`src/rtl/addsub_chain_8bit.sv`:
```
// Multi-byte add/subtract sequencer (LSB byte first) driving an external 8-bit adder.
// It chains the carry or borrow between bytes and registers each byte's result behind a ready/valid handshake.
module addsub_chain_8bit #(
   parameter int unsigned CHAIN_MAX = 4
) (
   input  logic       clk,
   input  logic       rst_n,
   input  logic       in_valid,
   output logic       in_ready,
   input  logic [7:0] in_a,
   input  logic [7:0] in_b,
   input  logic       in_sub,
   input  logic       in_first,
   input  logic       in_last,
   output logic [7:0] add_a,
   output logic [7:0] add_b,
   output logic       add_c_in,
   input  logic [7:0] add_s,
   input  logic       add_c_out,
   output logic       out_valid,
   input  logic       out_ready,
   output logic [7:0] out_s,
   output logic       out_c,
   output logic       out_last,
   output logic       out_zero,
   output logic       out_ovf,
   output logic       out_err
);

   localparam int unsigned CntW = $clog2(CHAIN_MAX + 1);

   typedef enum logic [0:0] {StIdle, StChain} state_e;

   state_e          r_state, w_state_nxt;
   logic [CntW-1:0] r_count, w_count_nxt, w_count_byte;
   logic            r_carry, r_op;
   logic            r_out_valid, r_out_c, r_out_last, r_out_zero, r_out_ovf, r_out_err;
   logic [7:0]      r_out_s;

   logic w_accept, w_first, w_op, w_restart_err, w_max_err, w_end, w_zero, w_ovf;

   // Outside a chain every byte is a first byte, whatever in_first says.
   assign w_first       = (r_state == StIdle) || in_first;
   assign w_restart_err = (r_state == StChain) && in_first;
   assign w_op          = w_first ? in_sub : r_op;

   assign add_a    = in_a;
   assign add_b    = w_op ? ~in_b : in_b;
   assign add_c_in = w_first ? in_sub : r_carry;

   assign in_ready = !r_out_valid || out_ready;
   assign w_accept = in_valid && in_ready;

   assign w_count_byte = w_first ? CntW'(1) : r_count + CntW'(1);
   assign w_max_err    = (w_count_byte == CntW'(CHAIN_MAX)) && !in_last;
   assign w_end        = in_last || w_max_err;

   assign w_zero = (add_s == 8'h00) && (w_first || r_out_zero);
   assign w_ovf  = (add_a[7] == add_b[7]) && (add_s[7] != add_a[7]);

   always_comb begin
      w_state_nxt = r_state;
      w_count_nxt = r_count;
      if (w_accept) begin
         if (w_end) begin
            w_state_nxt = StIdle;
            w_count_nxt = '0;
         end else begin
            w_state_nxt = StChain;
            w_count_nxt = w_count_byte;
         end
      end
   end

   always_ff @(posedge clk or negedge rst_n) begin
      if (!rst_n) begin
         r_state <= StIdle;
         r_count <= '0;
         r_carry <= 1'b0;
         r_op    <= 1'b0;
      end else begin
         r_state <= w_state_nxt;
         r_count <= w_count_nxt;
         if (w_accept) begin
            r_carry <= add_c_out;
            r_op    <= w_op;
         end
      end
   end

   // Result register: loads on acceptance, otherwise holds (only valid drops on drain).
   always_ff @(posedge clk or negedge rst_n) begin
      if (!rst_n) begin
         r_out_valid <= 1'b0;
         r_out_s     <= 8'h00;
         r_out_c     <= 1'b0;
         r_out_last  <= 1'b0;
         r_out_zero  <= 1'b0;
         r_out_ovf   <= 1'b0;
         r_out_err   <= 1'b0;
      end else if (w_accept) begin
         r_out_valid <= 1'b1;
         r_out_s     <= add_s;
         r_out_c     <= add_c_out;
         r_out_last  <= w_end;
         r_out_zero  <= w_zero;
         r_out_ovf   <= w_ovf;
         r_out_err   <= w_restart_err || w_max_err;
      end else if (out_ready) begin
         r_out_valid <= 1'b0;
      end
   end

   assign out_valid = r_out_valid;
   assign out_s     = r_out_s;
   assign out_c     = r_out_c;
   assign out_last  = r_out_last;
   assign out_zero  = r_out_zero;
   assign out_ovf   = r_out_ovf;
   assign out_err   = r_out_err;

endmodule

```
`config.mk`:
```
export PLATFORM = ihp-sg13g2
export DESIGN_NAME = addsub_chain_8bit
export DESIGN_NICKNAME = d
export VERILOG_FILES = /design/src/rtl/addsub_chain_8bit.sv
export SDC_FILE = /design/constraint.sdc
export NUM_CORES = 1
export LEC_CHECK = 0
export BUFFER_PORTS_ARGS = -buffer_cell sg13g2_buf_4
export CORE_AREA = 22 22 85 88
export CTS_CLUSTER_DIAMETER = 50
export DETAILED_ROUTE_END_ITERATION = 10
export DIE_AREA = 0 0 107 110
export PLACE_DENSITY = 0.87
export SYNTH_ARGS = -nofsm -noshare
export SYNTH_HDL_FRONTEND = slang
export SYNTH_SLANG_ARGS = --single-unit
```
`constraint.sdc`:
```
create_clock -name clk -period 1.6 [get_ports clk]
set_clock_uncertainty 0.05 [all_clocks]
set_input_delay 0.16 -clock clk [delete_from_list [all_inputs] [get_ports clk]]
set_output_delay 0.16 -clock clk [all_outputs]
set_load 0.1 [all_outputs]
```
==> results of run 1 <==
-- cells in the mapped netlist --
cell / n / share of area
buf_1: 8 / 0.032
nand2b_1: 2 / 0.010
mux2_1: 10 / 0.10
nor4_1: 2 / 0.012
nand2_1: 4 / 0.016
a21o_1: 1 / 0.0070
nor3_2: 1 / 0.0090
nor4_2: 1 / 0.012
xor2_1: 7 / 0.056
buf_8: 3 / 0.039
and4_1: 1 / 0.0080
nand2_2: 1 / 0.0060
nand4_1: 1 / 0.0060
mux2_2: 2 / 0.022
or3_1: 1 / 0.0070
a21oi_1: 7 / 0.035
and3_1: 1 / 0.0070
nor2b_2: 1 / 0.0070
dfrbpq_1: 19 / 0.51
nand3b_1: 1 / 0.0070
inv_1: 4 / 0.012
nor2_1: 1 / 0.0040
nand2b_2: 1 / 0.0080
nor2b_1: 5 / 0.025
and2_1: 1 / 0.0050
nand3_1: 1 / 0.0050
nor3_1: 1 / 0.0050
o21ai_1: 6 / 0.030
-- cell type report --
cell class | count | area [sq um] | share of cell area
sequential | 19 | 931 | 0.373
timing repair buffer | 54 | 748 | 0.300
multi-input combinational | 60 | 742 | 0.298
clock buffer | 5 | 45.4 | 0.0182
inverter | 4 | 21.8 | 0.00873
clock inverter | 1 | 5.44 | 0.00218
-- cells by family (layout without fill, tap and decap cells) --
| group | count (synthesis) | in the layout | share of synthesized area |
|---|---|---|---|
| buffers and inverters | 15 | 64 | 0.0826 |
| multiplexers | 12 | 12 | 0.121 |
| flip-flops | 19 | 19 | 0.510 |
| AND/OR/NAND/NOR | 27 | 27 | 0.158 |
| XOR/XNOR | 7 | 7 | 0.0557 |
| AO/OA/AOI/OAI | 14 | 14 | 0.0716 |
-- through the flow --
step	setup WS, ps	util	instance area [sq um]
final	243	0.617	2490
after global routing	134	0.617	2490
after CTS	225	0.617	2490
after detailed placement	462	0.604	2440
after global placement	510	0.604	2440
after floorplan	85.4	-	1820
-- worst paths after layout --
kind | slack, ps | startpoint | depth (start not counted) | end
max | 240 | r_state | 4 | add_b[4]
min | 80 | in_valid | 2 | out_valid
max reg2reg | 550 | out_valid | 5 | r_count[0]
min reg2reg | 250 | out_err | 2 | out_err
max in group asynchronous | 1110 | rst_n | 2 | out_valid
min in group asynchronous | 110 | rst_n | 1 | out_zero
-- per-layer routing --
metal   routed length (um)  track usage  part of all wire
Metal2                2310        0.137              0.54
Metal3                1890       0.0783              0.44
Metal4                  79     0.000408             0.018
Metal5                   0            0                 0
-- critical path: stages, from the launching register on --
cell      delay (ps)
dfrbpq_1         220
nor2b_2          160
mux2_2           270
xor2_1           120
buf_4            190
-- power by group through the flow --
stage               clock (mW)  sequential, mW  combinational [mW]
floorplan                    0           0.897               0.264
global placement             0           0.738               0.544
detailed placement           0           0.740               0.550
CTS                      0.178           0.730               0.553
global route             0.200           0.733               0.568
finish                   0.173           0.730               0.548
==> flow_summary.yaml, run 1 <==
outcome:
  status: "finished, final reports clean"
sta:
  slew_viol_final: 0
  fin_crit_sh: 0.848
  hold_viol: 0
  rsz0062_at_grt: "no"
  drv_fanout: 0
  tns_ps: 0
  worst_hold_slack_ps: 84.0
  slew_headroom: 0.915
  fmax_ghz: 0.737
  setup_viol: 0
  worstMarginPinSlew_ps: 213
  timing.final.crit_period_ps: 1360
floorplan:
  die_w_um: 107
  die_area_sq_um: 11800
  fp.dieH_um: 110
  io_pins: 64
  rows: 17
  start_util: 0.451
  core-area_sq_um: 4040
  tap-cell-count: 0
critical_path:
  endpoint_kind: "primary output"
  crit_type: "reg2out"
  crit_arrival_ps: 1150
  crit_fanout: 7
  cp_data_required_time_ps: 1390
  crit_path_start_kind: "flop"
cells_and_area:
  antenna_cells: 0
  largest_reg_flops: 8
  nets: 176
  stdcell_count: 143
  layout_common_cells: "buf_4 (49), dfrbpq_1 (19), mux2_1 (10)"
  layout-drive-gt1-share: 0.427
  layout_commonest_cell: "buf_4"
  fillCellCount: 196
  area_growth_pct: 36.7
logic_synthesis:
  avgSynthCellArea_sq_um: 19.4
  ys_seq_area_frac: 0.510
  ys_ff_latch: 19
  synth_fp_nets: 126
  syn_inst: 94
  synth_area_sq_um: 1820
  ys_warn_count: 1
  synth_cell_types: 28
routing:
  drtIter0Drc: 46
  postRouteAntennaNets: 0
  drc: 0
  drtPass1Iterations: 4
  wl_per_cell_um: 29.9
  finalWirelength_mm: 4.27
  viasPerCell: 5.53
  dr_total_vias: 791
cts:
  root_buffer: "buf_2"
  ctsHtreeMaxLevel: 2
  cts_buffers: 5
  tritoncts: "done"
  clk_latency_ps: 190
  clkTransAtPathRegs_ps: 60
  cts_hold_buf: 0
  clockBufferDepth: 2
  cts-resized-gates: 0
  clkSinkCount: 19
  cts_setup_buffers: 0
global_route:
  grt.total_usage: 0.0524
  grt-ovfl-total: 0
  grt_pass1_vias: 853
  grt_first_pass_wirelength_mm: 6.31
  grt_max_degree: 9
  antenna_found_initial: 0
pwr:
  total_power_mw: 1.45
  ir_drop_mv: 2.91
  leakage_nw: 120
  p_int_mw: 0.938
  switching_share: 0.353
  seqPwrFrac: 0.503
  power_density_nw_per_um2: 582
  clkPwrFrac: 0.119
  switching_power_mw: 0.512
  comb_power_share: 0.378
hold_path:
  hp-class: "in2reg"
job:
  maxCapViolCount: 0
place:
  io_buffers: 49
  dp.cells: 137
  place.gp.congestion: 0.528
  dpl.hpwl_mm: 3.61
Power figures use the tool's default switching activity.
==> run 2, diff against run 1 <==
--- a/config.mk
+++ b/config.mk
@@ -6,11 +6,11 @@
 export NUM_CORES = 1
 export LEC_CHECK = 0
 export BUFFER_PORTS_ARGS = -buffer_cell sg13g2_buf_4
-export CORE_AREA = 22 22 85 88
+export CORE_MARGIN = 22
+export CORE_UTILIZATION = 45
 export CTS_CLUSTER_DIAMETER = 50
 export DETAILED_ROUTE_END_ITERATION = 10
-export DIE_AREA = 0 0 107 110
-export PLACE_DENSITY = 0.87
+export PLACE_DENSITY = 0.84
 export SYNTH_ARGS = -nofsm -noshare
 export SYNTH_HDL_FRONTEND = slang
 export SYNTH_SLANG_ARGS = --single-unit
==> constraint.sdc (replaced) <==
create_clock -name clk -period 1.3 [get_ports clk]
set_clock_uncertainty 0.05 [all_clocks]
set_input_delay 0.13 -clock clk [delete_from_list [all_inputs] [get_ports clk]]
set_output_delay 0.13 -clock clk [all_outputs]
set_load 0.1 [all_outputs]
==> run 2 against run 1 <==
Effect of this change: count of clock-buffer cells in the layout grew 2; combinational power is 29% higher; critical path depth unchanged; register-to-register slack worse by 250 ps; sequential share of layout area is 1.3 points lower; sequential cell count is the same; global-route usage grew 0.055 points; wire length fell by 2.4%; hold slack got worse by 24 ps; first-iteration DRC count down 30%; critical path type unchanged; largest power group unchanged.
==> flow_summary.yaml, run 2 (synthesis gave the netlist of run 1 again) <==
outcome:
  status: "finished, final reports clean"
sta:
  worstMarginPinSlew_ps: 233
  rsz0062_at_grt: "yes"
  timing.final.crit_period_ps: 1260
  hold_viol: 0
  fin_crit_sh: 0.970
  drv_fanout: 0
  slew_headroom: 0.907
  setup_slack_ps: 39.1
  fmax_ghz: 0.793
  slew_viol_final: 0
  setup_viol: 0
critical_path:
  r2r_end: "out_err"
  crit_arrival_ps: 1080
  crit_type: "reg2out"
  crit_fanout: 7
  endpoint_kind: "primary output"
  cp_data_required_time_ps: 1120
  reg2reg_from: "out_valid"
  crit_path_start_kind: "flop"
  reg2regPathDepth: 6
  critPathLaunch: "r_state"
  regToRegSetupSlack_ps: 300
  crit_end: "add_b[5]"
routing:
  metal4_length_um: 38
  postRouteAntennaNets: 0
  wl_per_cell_um: 28.0
  dr_total_vias: 785
  drc: 0
  drtIter0Drc: 32
  viasPerCell: 5.27
  finalWirelength_mm: 4.17
  metal2Wirelength_mm: 2.17
  drtPass1Iterations: 4
  dr_wl_metal3_mm: 1.96
global_route:
  grt_first_pass_wirelength_mm: 6.20
  antenna_found_initial: 0
  grt_max_degree: 9
  grt.total_usage: 0.0529
  grt-ovfl-total: 0
  grt_pass1_vias: 873
cells_and_area:
  layout_commonest_cell: "buf_4"
  layout-drive-gt1-share: 0.423
  stdcell_count: 149
  layout_common_cells: "buf_4 (43), dfrbpq_1 (17), buf_1 (11)"
  nets: 180
  area_growth_pct: 42.3
  fillCellCount: 185
  final_util: 0.677
  antenna_cells: 0
  largest_reg_flops: 8
place:
  place.gp.congestion: 0.573
  io_buffers: 49
  dpl.hpwl_mm: 3.53
  dp.cells: 137
  place_ws_ps: 223
floorplan:
  core-area_sq_um: 3830
  start_util: 0.476
  die_area_sq_um: 11600
  rows: 16
  fp.dieH_um: 108
  tap-cell-count: 0
  io_pins: 64
  die_w_um: 108
cts:
  cts_buffers: 5
  clkSinkCount: 19
  cts_hold_buf: 0
  clk_latency_ps: 190
  clkTransAtPathRegs_ps: 60
  root_buffer: "buf_2"
  ctsHtreeMaxLevel: 2
  tritoncts: "done"
  clockBufferDepth: 2
pwr:
  power_density_nw_per_um2: 706
  ir_drop_mv: 4.97
  leakage_nw: 100
job:
  maxCapViolCount: 0
hold_path:
  hp-class: "in2reg"
[run 2: changes by cell type in the layout (fill, tap and decap cells not counted), sizes merged]
cell,change
buf,+6
[run 2: worst max-delay path, stage by stage, from the launching register on]
cell and delay, ps:
dfrbpq_2 210, nor2b_2 140, mux2_2 260, xor2_1 110, buf_4 180
[run 2: worst min-delay path by stage]
stage | startpoint | to | slack, ps | cells past startpoint
after CTS | in_valid | out_valid | 50 | 2
after floorplan | rst_n | out_err | 180 | 0
after detailed placement | in_a[0] | add_a[0] | 210 | 0
final | in_valid | out_valid | 60 | 2
after global placement | in_a[0] | add_a[0] | 210 | 0
after global routing | in_valid | out_valid | 40 | 2
[run 2: where the power goes]
group          switching [mW]  internal [mW]
combinational           0.468          0.238
clock                   0.127         0.0959
sequential             0.0332          0.870
total                   0.628           1.20
[run 2: final cells by class]
| cell class | count | area [sq um] | area share |
|---|---|---|---|
| Clock buffer | 7 | 59.9 | 0.0231 |
| Clock inverter | 1 | 5.44 | 0.00210 |
| Inverter | 4 | 21.8 | 0.00839 |
| Multi-Input combinational cell | 60 | 742 | 0.286 |
| Sequential cell | 19 | 934 | 0.360 |
| Timing Repair Buffer | 58 | 831 | 0.320 |
[run 2: repair_timing]
item | CTS | global route
pin swaps | 0 | 1
endpoints found under the setup margin | 3 | 7
resized for setup | 3 | 3
setup buffers | 0 | 4
[run 2: through the flow]
| step | cell area, sq um | TNS, ps | hold slack, ps | total power, mW |
|---|---|---|---|---|
| after floorplan | 1830 | -771 | 177 | 1.43 |
| after global placement | 2450 | 0 | 210 | 1.58 |
| after detailed placement | 2450 | 0 | 210 | 1.59 |
| after CTS | 2540 | 0 | 45.8 | 1.83 |
| after global routing | 2590 | -72.9 | 38.8 | 1.90 |
| final | 2590 | 0 | 60.1 | 1.83 |
[run 2: routing by layer]
metal	share of wire	up-vias	global-route usage
Metal1	-	438	-
Metal2	0.52	337	0.127
Metal3	0.47	10	0.0880
Metal4	0.0091	0	0.00174
Metal5	0	-	0
==> run 3, diff against run 2 <==
--- a/config.mk
+++ b/config.mk
@@ -6,8 +6,10 @@
 export NUM_CORES = 1
 export LEC_CHECK = 0
 export BUFFER_PORTS_ARGS = -buffer_cell sg13g2_buf_4
+export CELL_PAD_IN_SITES_DETAIL_PLACEMENT = 1
+export CELL_PAD_IN_SITES_GLOBAL_PLACEMENT = 1
 export CORE_MARGIN = 22
-export CORE_UTILIZATION = 45
+export CORE_UTILIZATION = 34
 export CTS_CLUSTER_DIAMETER = 50
 export DETAILED_ROUTE_END_ITERATION = 10
 export PLACE_DENSITY = 0.84
==> run 3 against run 2 <==
Effect of this change: hold slack better by 3.9 ps; via count up 7.4%; fmax decreased by 2.8%; sequential share of layout area decreased by 0.35 points; cell area is 0.98% higher; critical endpoint unchanged; largest cell class unchanged.
==> flow_summary.yaml, run 3 (synthesis gave the netlist of run 1 again) <==
outcome:
  status: "finished, final reports clean"
place:
  postPlaceCellArea_sq_um: 2450
  place.gp.congestion: 0.571
  place_ws_ps: 188
  dpl.hpwl_mm: 3.89
  io_buffers: 49
pwr:
  clkPwrFrac: 0.156
  total_power_mw: 1.91
  seqPwrFrac: 0.473
  ir_drop_mv: 3.00
  power_density_nw_per_um2: 731
  leakage_nw: 172
  switching_power_mw: 0.654
  comb_power_share: 0.371
  p_int_mw: 1.26
  switching_share: 0.342
cts:
  clk_latency_ps: 190
  clkSinkCount: 19
  tritoncts: "done"
  clkTransAtPathRegs_ps: 40
  clockBufferDepth: 2
  root_buffer: "buf_4"
  ctsHtreeMaxLevel: 2
  cts_buffers: 5
  cts_hold_buf: 0
cells_and_area:
  final_area_sq_um: 2620
  nets: 182
  largest_reg_flops: 8
  multi_input_area_sq_um: 742
  layout-drive-gt1-share: 0.420
  fillCellCount: 343
  area_growth_pct: 43.7
  layout_commonest_cell: "buf_4"
  layout_common_cells: "buf_4 (49), dfrbpq_1 (17), buf_1 (12)"
  antenna_cells: 0
  seqCellArea_sq_um: 934
  final_util: 0.500
floorplan:
  start_util: 0.348
  rows: 19
  die_w_um: 117
  fp.dieH_um: 117
  tap-cell-count: 0
  die_area_sq_um: 13700
  io_pins: 64
  core-area_sq_um: 5240
routing:
  drc: 0
  postRouteAntennaNets: 0
  viasPerCell: 5.62
  dr_total_vias: 843
  wl_per_cell_um: 31.2
  finalWirelength_mm: 4.68
  drtIter0Drc: 52
  drtPass1Iterations: 4
hold_path:
  hp-class: "in2reg"
critical_path:
  crit_path_max_incr_delay_ps: 270
  crit_arrival_ps: 1120
  crit_path_start_kind: "flop"
  endpoint_kind: "primary output"
  path_buf_inv: 1
  slowest_stage: "mux2_2"
  crit_type: "reg2out"
  cp_data_required_time_ps: 1120
  cp_top_family: "multiplexers"
  path_cells: "nor2b_2 -> mux2_2 -> xor2_1 -> buf_8"
  crit_fanout: 7
sta:
  rsz0062_at_grt: "yes"
  slew_headroom: 0.904
  fin_crit_sh: 0.998
  setup_slack_ps: 3.22
  hold_viol: 0
  setup_viol: 0
  worstMarginPinSlew_ps: 241
  fmax_ghz: 0.771
  slew_viol_final: 0
  timing.final.crit_period_ps: 1300
  drv_fanout: 0
global_route:
  grt-ovfl-total: 0
  grt_first_pass_wirelength_mm: 7.08
  antenna_found_initial: 0
  grt_max_degree: 9
  grt_pass1_vias: 944
  grt.total_usage: 0.0494
job:
  maxCapViolCount: 0
==> run 3: cell types whose count changed in the layout (fill, tap and decap cells not counted) <==
cell   change
buf_4      +6
buf_8      -1
buf_1      +1
buf_2      -5
==> run 3: power by group through the flow <==
stage	registers, mW	clock network (mW)	logic [mW]
6_report	0.906	0.298	0.711
5_1_grt	0.911	0.329	0.739
4_1_cts	0.908	0.305	0.703
3_5_place_dp	0.916	0	0.680
3_3_place_gp	0.911	0	0.671
2_1_floorplan	1.11	0	0.325
==> run 3: timing repair <==
| action | CTS | global route |
|---|---|---|
| gates resized for setup | 4 | 1 |
| endpoints found under the setup margin | 4 | 7 |
| pin swaps | 0 | 1 |
| setup buffers | 0 | 5 |
==> run 3: layout make-up <==
type / count / area share
Inverter: 4 / 0.00831
Multi-Input combinational cell: 60 / 0.283
Clock inverter: 1 / 0.00208
Timing Repair Buffer: 60 / 0.319
Clock buffer: 6 / 0.0305
Sequential cell: 19 / 0.357
==> run 3: metrics by stage <==
step,instances,setup TNS [ps],hold WS [ps]
floorplan,94,-771,177
global placement,138,0,210
detailed placement,138,0,210
CTS,145,-11.9,60.2
global route,150,-59.0,55.7
finish,150,0,64.0
==> run 3: final timing paths <==
path,startpoint,endpoint,slack [ps],cells past startpoint
max,r_state,add_b[5],3,4
min,in_valid,out_valid,60,2
max reg2reg,r_state,r_count[1],300,5
min reg2reg,r_count[2],r_count[2],240,1
max in group asynchronous,rst_n,out_s[7],810,2
min in group asynchronous,rst_n,out_ovf,80,1
==> run 3: per-layer routing <==
metal,wire (um),track usage
Metal3,1870,0.0721
Metal2,2750,0.133
Metal4,54,0
Metal5,0,0
